[src/rtl/led_chaser_gen.sv]
// LED chaser: a WIN-wide lit window sweeps across N_LED outputs.
// Modes are loop, bounce, one-shot and hold. Steps are paced by a programmable prescaler.
module led_chaser_gen #(
    parameter int N_LED = 6,
    parameter int WIN   = 3,
    parameter int DIV_W = 24,
    localparam int PW   = $clog2(N_LED + WIN - 2)
) (
    input  logic             clk,
    input  logic             rst_n,
    input  logic             en,
    input  logic [1:0]       mode,
    input  logic             dir,
    input  logic             start,
    input  logic [DIV_W-1:0] div,
    output logic [N_LED-1:0] codeout,
    output logic [PW-1:0]    pos,
    output logic             step,
    output logic             done
);

    localparam int P_LAST = N_LED + WIN - 3;
    localparam logic [PW-1:0] P_LAST_V = PW'(P_LAST);
    localparam logic [PW-1:0] P_BACK_V = PW'(P_LAST - 1);
    localparam logic [1:0] M_LOOP   = 2'b00;
    localparam logic [1:0] M_BOUNCE = 2'b01;
    localparam logic [1:0] M_HOLD   = 2'b11;

    typedef enum logic [1:0] {S_IDLE, S_RUN_UP, S_RUN_DOWN, S_DONE} state_t;

    state_t           state_q, state_d;
    logic [PW-1:0]    p_q, p_d;
    logic [DIV_W-1:0] cnt_q, cnt_d;
    logic [N_LED-1:0] codeout_q, codeout_d;
    logic             step_q, step_d;
    logic             tick;
    logic             adv;

    // Lights pattern bit N_LED-1-k for each k in the window; mirroring lands it on bit k.
    function automatic logic [N_LED-1:0] window_bits(input logic [PW-1:0] p, input logic mirror);
        logic [N_LED-1:0] pat;
        int pi;
        pat = '0;
        pi  = int'(p);
        for (int k = 0; k < N_LED; k++) begin
            if (k <= pi && (pi - k) < WIN) begin
                if (mirror) pat[k] = 1'b1;
                else        pat[N_LED-1-k] = 1'b1;
            end
        end
        return pat;
    endfunction

    always_ff @(posedge clk or negedge rst_n) begin
        if (!rst_n) begin
            state_q   <= S_IDLE;
            p_q       <= '0;
            cnt_q     <= '0;
            codeout_q <= '0;
            step_q    <= 1'b0;
        end else begin
            state_q   <= state_d;
            p_q       <= p_d;
            cnt_q     <= cnt_d;
            codeout_q <= codeout_d;
            step_q    <= step_d;
        end
    end

    // The prescaler also runs in DONE so that a switch to loop/bounce resumes on a tick.
    always_comb begin
        state_d = state_q;
        p_d     = p_q;
        cnt_d   = cnt_q;
        tick    = 1'b0;
        adv     = 1'b0;
        if (en && state_q != S_IDLE) begin
            if (cnt_q > div) begin
                cnt_d = '0;
            end else if (cnt_q == div) begin
                tick  = 1'b1;
                cnt_d = '0;
            end else begin
                cnt_d = cnt_q + DIV_W'(1);
            end
        end
        if (en) begin
            unique case (state_q)
                S_IDLE: begin
                    state_d = S_RUN_UP;
                    p_d     = '0;
                end
                S_RUN_UP: begin
                    if (tick && mode != M_HOLD) begin
                        if (p_q != P_LAST_V) begin
                            p_d = p_q + PW'(1);
                            adv = 1'b1;
                        end else if (mode == M_LOOP) begin
                            p_d = '0;
                            adv = 1'b1;
                        end else if (mode == M_BOUNCE) begin
                            state_d = S_RUN_DOWN;
                            p_d     = P_BACK_V;
                            adv     = 1'b1;
                        end else begin
                            state_d = S_DONE;
                        end
                    end
                end
                S_RUN_DOWN: begin
                    if (tick && mode != M_HOLD) begin
                        adv = 1'b1;
                        if (mode != M_BOUNCE) begin
                            state_d = S_RUN_UP;
                            p_d     = p_q + PW'(1);
                        end else if (p_q != '0) begin
                            p_d = p_q - PW'(1);
                        end else begin
                            state_d = S_RUN_UP;
                            p_d     = PW'(1);
                        end
                    end
                end
                S_DONE: begin
                    if (start) begin
                        state_d = S_RUN_UP;
                        p_d     = '0;
                        cnt_d   = '0;
                        adv     = 1'b1;
                    end else if (tick && mode == M_LOOP) begin
                        state_d = S_RUN_UP;
                        p_d     = '0;
                        adv     = 1'b1;
                    end else if (tick && mode == M_BOUNCE) begin
                        state_d = S_RUN_DOWN;
                        p_d     = P_BACK_V;
                        adv     = 1'b1;
                    end
                end
                default: state_d = S_IDLE;
            endcase
        end
    end

    always_comb begin
        codeout_d = codeout_q;
        step_d    = 1'b0;
        if (en) begin
            codeout_d = (state_d == S_IDLE) ? '0 : window_bits(p_d, dir);
            step_d    = adv;
        end
        done = (state_q == S_DONE);
    end

    assign codeout = codeout_q;
    assign pos     = p_q;
    assign step    = step_q;

endmodule

[config.mk]
export PLATFORM = asap7
export DESIGN_NAME = led_chaser_gen
export DESIGN_NICKNAME = d
export VERILOG_FILES = /design/src/rtl/led_chaser_gen.sv
export SDC_FILE = /design/constraint.sdc
export NUM_CORES = 1
export LEC_CHECK = 0
export BUFFER_PORTS_ARGS = -buffer_cell BUFx2_ASAP7_75t_R
export CAP_MARGIN = 20
export CORE_MARGIN = 1
export CORE_UTILIZATION = 55
export CORNER = WC
export DETAILED_ROUTE_END_ITERATION = 10
export GPL_ROUTABILITY_DRIVEN = 0
export HOLD_SLACK_MARGIN = 3.0
export PLACE_DENSITY = 0.9
export SLEW_MARGIN = 40
export SYNTH_ARGS = -nofsm -noshare
export SYNTH_HDL_FRONTEND = slang
export SYNTH_SLANG_ARGS = --single-unit
export TNS_END_PERCENT = 30
[constraint.sdc]
# times in ps, capacitances in fF
create_clock -name clk -period 1710 [get_ports clk]
set_input_delay 85.5 -clock clk [delete_from_list [all_inputs] [get_ports clk]]
set_output_delay 85.5 -clock clk [all_outputs]
set_load 2 [all_outputs]
==> metrics.txt, run 1 <==
clock tree from TritonCTS=built; via count of the first global-routing pass=3147; vias after detailed routing=3439; Mapped Area=44.1 sq um; starting utilization of the core area=57.3%; adder-cell share of the synthesized area=4.16%; Switching Power=15.8 uW; crit end category=flip-flop; post-synthesis share of cell area spent on and, or, nand and nor gates=24.3%; pwr/cell area=871 nW/um^2; worst-path maximum fanout=8; overall power consumption=43.6 uW; Top Ports=42; gate count of the mapped netlist=351; Pins Over Slew Limit=0; routed wire length=799 um; main combinational cell family by area after synthesis=simple AND/OR/NAND/NOR gates; iteration count of the initial detailed-routing pass=4; share of the synthesized netlist area taken by xor and xnor gates=8.75%; aggregate global routing overflow=0; count of antenna diodes in the layout=0; maximum clock frequency=1290 MHz; startpoint-to-endpoint class of the critical path=flip-flop to flip-flop; Synth Register Bits=36; nets@finish=450; clock skew=7.29 ps; number of buffer cells added on primary ports=41; die area=120 sq um; status=completed; sequential area share after synthesis=30.9%; Die Height=11.0 um; P&R area growth vs syn=13.5%; switching power share of the total=36.1%; Resized Gates After CTS=0; mean area per synthesized cell=0.126 sq um; compound-cell area share of the yosys netlist=23.7%; kind of cell with the highest combined delay on the critical path=simple AND/OR/NAND/NOR gates; Clock power frac=24.9%; part of the total power dissipated in sequential elements=37.5%; worst-margin pin slew=176 ps; number of H-tree levels=2; M2 Routed Length=295 um; Core ar.=77.0 sq um; residual DRC count=0; post-DR wirelength/cell=1.65 um; area occupied by multi-input gates=26.9 sq um; Max-Cap Viols=0; number of hold-slack violations in the final timing report=0; share of the cycle needed by the critical path after routing=45.3%; cell at the slowest stage of the critical path=DFFASRHQNx1; pin count of the biggest net entering global routing=37; filler cell count=439; number of setup buffers added after CTS=0; HPWL after detailed placement=621 um; length in cells of the worst reg-to-reg path=9; part of the total power dissipated in combinational logic=37.6%; CP arrival=824 ps; register-to-register setup slack=935 ps; start of the worst register-to-register path=cnt_q[0]; number of violations reported at the end of detailed-routing iteration 0=89; leakage power=0.521 uW; overall global routing resource usage=8.34%; count of cell types in the netlist=39; number of buffer and inverter stages on the critical path=0; number of placement rows=32; capture instance of the worst register-to-register path=cnt_q[23]; highest-count cells in the layout ignoring fill and taps=INVx1, AO21x1, BUFx2; later-pin clock latency in the skew report=77 ps; Max IR drop VDD=0.000352 V; clock root buffer master=BUFx2; async set or reset register ratio after synthesis=100%; final design instance area without fill=50.1 sq um; setup repair after global routing missed its margin=false; footprint of the flip-flops and latches=13.6 sq um; Worst path max stage delay=135 ps; required time of the critical path=1759 ps; Post-Route Setup TNS=0 ps; synthesis warning total=1; Post-DP Area=49.3 sq um; maximum number of buffers from clock root to sink=2; Synth Flop Type=DFFASRHQNx1; startpoint type of the worst setup path=flip-flop; Internal Pwr Total=27.3 uW; via-per-instance ratio=7.12; # hold bufs at CTS=0; detailed-routed wire length on M3=394 um; worst hold-check path type=primary input to asynchronous set/reset pin; worst relative slew slack=44.9%; fraction of layout cells with a size suffix above 1=35.3%; horizontal die dimension=11.0 um; count of endpoints failing setup in the final report=0; final critical path time including I/O delays and setup=775 ps; wire length on M4=74 um; number of nets with antenna violations after routing=0; Post-Place Worst Slack=945 ps; CTS clk-pin slew, worst paths=50 ps; Clock Sinks=36; crit path setup slack, layout=935 ps; first-pass GRT wire length=1350 um; most common cell after layout, fill and taps aside=INVx1; TritonCTS buffer count=5; worst path cell trace=OR5x1 -> OR4x2 -> OR5x2 -> OR5x1 -> OR2x2 -> OR4x1 -> OR3x1 -> OR3x1 -> AOI21x1
==> power groups by stage <==
| stage | clock network [uW] | logic [uW] | registers (uW) |
|---|---|---|---|
| CTS | 11.0 | 16.2 | 16.4 |
| finish | 10.9 | 16.4 | 16.4 |
| detailed placement | 0 | 16.2 | 16.8 |
| global placement | 0 | 16.0 | 16.7 |
| global route | 11.5 | 17.2 | 16.6 |
| floorplan | 0 | 13.6 | 16.0 |
==> routing by layer <==
layer  global-route usage [%]  part of all wire [%]  up-vias
M1                          -                     -     1332
M4                       2.23                   9.3       32
M7                          0                     0        -
M6                          0                     0        0
M2                       19.1                    37     1860
M5                       2.80                   4.4        0
M3                       16.6                    49      215
==> worst max-delay path by stage <==
stage / from / to / slack [ps] / depth (start not counted)
floorplan: cnt_q[0] / cnt_q[23] / 972 / 9
global placement: cnt_q[0] / cnt_q[23] / 953 / 9
detailed placement: cnt_q[0] / cnt_q[23] / 945 / 9
CTS: cnt_q[1] / cnt_q[23] / 939 / 9
global route: cnt_q[1] / cnt_q[23] / 922 / 9
finish: cnt_q[0] / cnt_q[23] / 935 / 9
==> flip-flops by register name (all words and copies together), names as in the netlist <==
| name | count |
|---|---|
| cnt_q | 24 |
| codeout | 6 |
| pos | 3 |
| state_q | 2 |
| step | 1 |
==> cell type report <==
| type | instances | area share [%] |
|---|---|---|
| inverters | 51 | 4.48 |
| multi-input cells | 245 | 53.7 |
| clock buffers | 7 | 1.28 |
| repair buffers | 44 | 6.49 |
| well taps | 64 | 3.72 |
| tie cells | 36 | 3.14 |
| flip-flops and latches | 36 | 27.2 |
==> cell usage after synthesis (3+ instances only) <==
cell type	count	area, sq um
AND2x2	5	0.437
AND3x1	19	1.66
AND4x1	7	0.714
AND5x1	4	0.467
AO21x1	48	4.20
AO222x2	6	1.05
AO22x1	4	0.525
AOI21x1	5	0.583
BUFx2	17	1.24
DFFASRHQNx1	36	13.6
INVx1	50	2.19
MAJx2	14	1.84
NAND2x1	13	1.14
NOR2x1	9	0.787
NOR3x1	4	0.642
OA211x2	9	1.05
OA21x2	9	0.919
OAI21x1	4	0.467
OR2x2	18	1.57
OR2x4	4	0.467
OR3x1	11	0.962
OR4x1	9	0.919
OR4x2	3	0.350
OR5x1	4	0.467
XNOR2x2	21	3.37
==> cells by family (layout without fill, tap and decap cells) <==
logic type	Yosys count	count (layout)
fa+ha+maj	14	14
simple gates	111	111
buf+inv	69	102
flops	36	36
compound gates	96	96
other cells	1	36
xor+xnor	24	24
==> worst reg2reg max path: cells and delay by family, from the launching register on <==
kind / cells / stage delay, ps
and+or+nand+nor: 8 / 594
DFF: 1 / 135
AOI/OAI and AO/OA: 1 / 19
==> stage by stage <==
stage | cells | utilization, % | hold slack (ps)
after floorplan | 386 | - | 57.3
after global placement | 474 | 64.0 | 116
after detailed placement | 474 | 64.1 | 117
after CTS | 481 | 64.9 | 23.5
after global routing | 483 | 65.1 | 23.0
final | 483 | 65.1 | 16.5
No activity file was read; power rests on OpenSTA's default activity.
==> inputs of run 2 (changes only) <==
==> constraint.sdc (replaced) <==
# times in ps, capacitances in fF
create_clock -name clk -period 720 [get_ports clk]
set_input_delay 36 -clock clk [delete_from_list [all_inputs] [get_ports clk]]
set_output_delay 36 -clock clk [all_outputs]
set_load 2 [all_outputs]
==> metrics.txt, run 2 (same netlist as run 1, synthesis figures left out) <==
count of antenna diodes in the layout=0; cell at the slowest stage of the critical path=DFFASRHQNx1; number of hold-slack violations in the final timing report=0; count of endpoints failing setup in the final report=0; worst hold-check path type=primary input to asynchronous set/reset pin; TritonCTS buffer count=5; fraction of layout cells with a size suffix above 1=39.9%; clock skew=7.45 ps; length in cells of the worst reg-to-reg path=9; number of buffer cells added on primary ports=41; first-pass GRT wire length=1430 um; Core ar.=77.0 sq um; share of the core filled with cells=68.1%; via-per-instance ratio=7.09; number of placement rows=32; post-DR wirelength/cell=1.68 um; nets@finish=481; routed wire length=865 um; most common cell after layout, fill and taps aside=BUFx2; maximum clock frequency=1410 MHz; area occupied by multi-input gates=26.9 sq um; starting utilization of the core area=57.3%; share of the cycle needed by the critical path after routing=98.5%; capture instance of the worst register-to-register path=cnt_q[23]; Worst path max stage delay=119 ps; residual DRC count=0; Max-Cap Viols=0; Clock Sinks=36; number of flip-flops in the largest register=24; iteration count of the initial detailed-routing pass=4; aggregate global routing overflow=0; clock tree from TritonCTS=built; number of nets with antenna violations after routing=0; Top Ports=42; leakage power=0.563 uW; Max IR drop VDD=0.000823 V; Largest Register=cnt_q; setup repair after global routing missed its margin=true; CTS clk-pin slew, worst paths=52 ps; Die Height=11.0 um; crit path setup slack, layout=10.5 ps; final critical path time including I/O delays and setup=709 ps; highest-count cells in the layout ignoring fill and taps=BUFx2, INVx1, AO21x1; worst relative slew slack=55.3%; number of H-tree levels=2; via count of the first global-routing pass=3325; number of buffer and inverter stages on the critical path=0; clock root buffer master=BUFx2; overall global routing resource usage=8.82%; filler cell count=406; Resized Gates After CTS=0; CP arrival=757 ps; worst path cell trace=OR5x1 -> OR4x2 -> OR5x2 -> OR5x1 -> OR2x2 -> OR4x1 -> OR3x1 -> OR3x1 -> AOI21x1; crit end category=flip-flop; die area=120 sq um; startpoint type of the worst setup path=flip-flop; vias after detailed routing=3649; required time of the critical path=767 ps; number of violations reported at the end of detailed-routing iteration 0=70; later-pin clock latency in the skew report=77 ps; Pins Over Slew Limit=0; Post-Place Worst Slack=16.5 ps; start of the worst register-to-register path=cnt_q[2]; pwr/cell area=2030 nW/um^2; pin count of the biggest net entering global routing=33; maximum number of buffers from clock root to sink=2; worst-margin pin slew=143 ps; status=completed; register-to-register setup slack=11 ps; footprint of the flip-flops and latches=13.6 sq um; horizontal die dimension=11.0 um; P&R area growth vs syn=18.8%; worst-path maximum fanout=5; startpoint-to-endpoint class of the critical path=flip-flop to flip-flop; kind of cell with the highest combined delay on the critical path=simple AND/OR/NAND/NOR gates; HPWL after detailed placement=668 um
## run 2: cell types whose count changed in the layout (fill, tap and decap cells not counted), sizes merged
cell,change
BUF,+32
## run 2: how the worst max path moves through the flow
stage / from / endpoint / slack [ps] / cells past startpoint
3_3_place_gp: cnt_q[3] / cnt_q[23] / 25 / 9
6_report: cnt_q[2] / cnt_q[23] / 11 / 9
2_1_floorplan: cnt_q[1] / cnt_q[23] / 1 / 9
4_1_cts: cnt_q[3] / cnt_q[23] / 6 / 9
5_1_grt: cnt_q[2] / codeout[2] / -1 / 11
3_5_place_dp: cnt_q[3] / cnt_q[23] / 17 / 9
## run 2: repair_timing
action | CTS | global route
setup endpoints to repair | 0 | 1
hold buffers | 5 | 0
setup buffers | 0 | 3
hold endpoints to repair | 37 | 0
## run 2: where the power goes
group          leakage (uW)  switching (uW)  total (uW)  internal [uW]
combinational         0.483            20.6        43.0           22.0
clock               0.00990            15.1        26.4           11.3
sequential           0.0704            3.03        37.0           33.9
## run 2: layout make-up
| cell class | instances | area share, % |
|---|---|---|
| sequential | 36 | 26.0 |
| multi-input combinational | 245 | 51.3 |
| clock buffer | 8 | 1.31 |
| tie | 36 | 3.00 |
| timing repair buffer | 75 | 10.5 |
| tap | 64 | 3.56 |
| inverter | 51 | 4.28 |
## run 2: metrics by stage
stage          hold WS, ps  total power [uW]  setup TNS [ps]  area (sq um)  cells
2_1_floorplan         7.75              69.6               0          45.7    386
3_3_place_gp          92.3              78.4               0          51.1    499
3_5_place_dp          70.7              79.0               0          51.1    499
4_1_cts               9.87               105               0          52.2    512
5_1_grt               7.09               110           -1.19          52.4    515
6_report              9.34               106               0          52.4    515
## run 2: tightest hold or removal path: cells and delay by family
family                 cells  cell delay (ps)
buffers and inverters      4               96
## run 2: routing by layer
metal	vias to the layer above	GRT usage, %	wire length [um]
M1	1396	-	-
M2	1973	19.5	307
M3	243	18.3	430
M4	37	2.36	93
M5	0	2.69	34
M6	0	0	0
M7	-	0	0
==> inputs of run 3 (changes only) <==
--- a/config.mk
+++ b/config.mk
@@ -13,7 +13,7 @@
 export DETAILED_ROUTE_END_ITERATION = 10
 export GPL_ROUTABILITY_DRIVEN = 0
 export HOLD_SLACK_MARGIN = 3.0
-export PLACE_DENSITY = 0.9
+export PLACE_DENSITY = 0.85
 export SLEW_MARGIN = 40
 export SYNTH_ARGS = -nofsm -noshare
 export SYNTH_HDL_FRONTEND = slang
==> metrics.txt, run 3 (same netlist as run 1, synthesis figures left out) <==
status=completed; number of nets with antenna violations after routing=0; overall global routing resource usage=8.91%; count of endpoints failing setup in the final report=0; nets@finish=481; switching power share of the total=35.7%; routed wire length=858 um; startpoint-to-endpoint class of the critical path=flip-flop to flip-flop; number of violations reported at the end of detailed-routing iteration 0=65; number of buffer cells added on primary ports=41; Top Ports=42; clock tree from TritonCTS=built; number of flip-flops in the largest register=24; number of H-tree levels=2; clock root buffer master=BUFx2; Largest Register=cnt_q; horizontal die dimension=11.0 um; Worst path max stage delay=121 ps; number of placement rows=32; required time of the critical path=767 ps; CP arrival=751 ps; maximum clock frequency=1420 MHz; CTS clk-pin slew, worst paths=50 ps; Pins Over Slew Limit=0; aggregate global routing overflow=0; vias after detailed routing=3545; maximum number of buffers from clock root to sink=2; TritonCTS buffer count=5; part of the total power dissipated in sequential elements=34.9%; via-per-instance ratio=6.90; Switching Power=38.1 uW; P&R area growth vs syn=19.0%; worst path cell trace=OR5x1 -> OR4x2 -> OR5x2 -> OR5x1 -> OR2x2 -> OR4x1 -> OR3x1 -> OR3x1 -> AOI21x1; Post-Route Setup TNS=0 ps; via count of the first global-routing pass=3321; iteration count of the initial detailed-routing pass=3; Max-Cap Viols=0; number of hold-slack violations in the final timing report=0; starting utilization of the core area=57.3%; cell at the slowest stage of the critical path=DFFASRHQNx1; highest-count cells in the layout ignoring fill and taps=BUFx2, INVx1, AO21x1; fraction of layout cells with a size suffix above 1=39.8%; most common cell after layout, fill and taps aside=BUFx2; number of buffer and inverter stages on the critical path=0; clock skew=7.82 ps; later-pin clock latency in the skew report=77 ps; setup repair after global routing missed its margin=false; count of antenna diodes in the layout=0; Clock Sinks=36; worst relative slew slack=49.1%; HPWL after detailed placement=686 um; worst-margin pin slew=163 ps; Resized Gates After CTS=0; Internal Pwr Total=68.0 uW; share of the cycle needed by the critical path after routing=97.9%; post-DR wirelength/cell=1.67 um; Clock power frac=25.8%; startpoint type of the worst setup path=flip-flop; worst hold-check path type=primary input to flip-flop; pwr/cell area=2030 nW/um^2; Core ar.=77.0 sq um; part of the total power dissipated in combinational logic=39.3%; die area=120 sq um; first-pass GRT wire length=1430 um; pin count of the biggest net entering global routing=37; residual DRC count=0; worst-path maximum fanout=4; kind of cell with the highest combined delay on the critical path=simple AND/OR/NAND/NOR gates; leakage power=0.569 uW; Max IR drop VDD=0.000836 V; worst-case hold slack=9.89 ps; Die Height=11.0 um; crit end category=flip-flop; final critical path time including I/O delays and setup=705 ps
-- run 3: cell count changes in the layout (fill, tap and decap cells not counted), sizes merged --
cell	previous run	this run
BUF	83	82
-- run 3: layer usage --
metal  wire [um]  GRT usage [%]  part of all wire (%)
M2           304           19.9                    35
M3           435           18.9                    51
M6             0              0                     0
M7             0              0                     0
M5            26           2.17                   3.0
M4            92           2.23                    11
-- run 3: power by group through the flow --
stage                     clock, uW  sequential, uW  combinational, uW
after floorplan                   0            37.9               31.8
after global placement            0            38.2               40.0
after detailed placement          0            38.3               40.7
after CTS                      28.0            37.3               41.1
after global routing           29.1            37.4               43.8
final                          27.5            37.2               42.0
-- run 3: metrics by stage --
stage | cell area [sq um] | utilization, % | instances | total power [uW] | setup WS, ps
finish | 52.5 | 68.2 | 514 | 107 | 15.4
global route | 52.5 | 68.2 | 514 | 110 | 4.53
CTS | 52.3 | 67.9 | 511 | 106 | 0.538
detailed placement | 51.4 | 66.7 | 501 | 79.0 | 9.24
global placement | 51.3 | 66.7 | 501 | 78.2 | 20.0
floorplan | 45.7 | - | 386 | 69.6 | 1.07
-- run 3: worst register-to-register path: cells and delay by family, from the launching register on --
kind            cells  stage delay (ps)
compound gates      1               19
simple gates        8              535
flops               1              121
-- run 3: final timing paths --
path	slack, ps	end	depth (start not counted)	startpoint
max in group asynchronous	655	cnt_q[18]	3	rst_n
worst min-delay path	10	codeout[2]	3	dir
min in group asynchronous	17	pos[0]	3	rst_n
worst min register to register	115	codeout[4]	2	codeout[4]
worst max register to register	15	cnt_q[23]	9	cnt_q[3]
worst max-delay path	15	cnt_q[23]	9	cnt_q[3]
-- run 3: timing repair --
item	4_1_cts	5_1_grt
endpoints found under the hold margin	37	0
endpoints found under the setup margin	0	2
hold buffers	3	0
setup buffers	0	3
-- run 3: cell type report --
class	instances	area (sq um)
multi-input combinational	245	26.9
fill	426	24.5
sequential	36	13.6
timing repair buffer	75	5.57
inverter	51	2.25
tap	64	1.87
tie	36	1.57
clock buffer	7	0.714
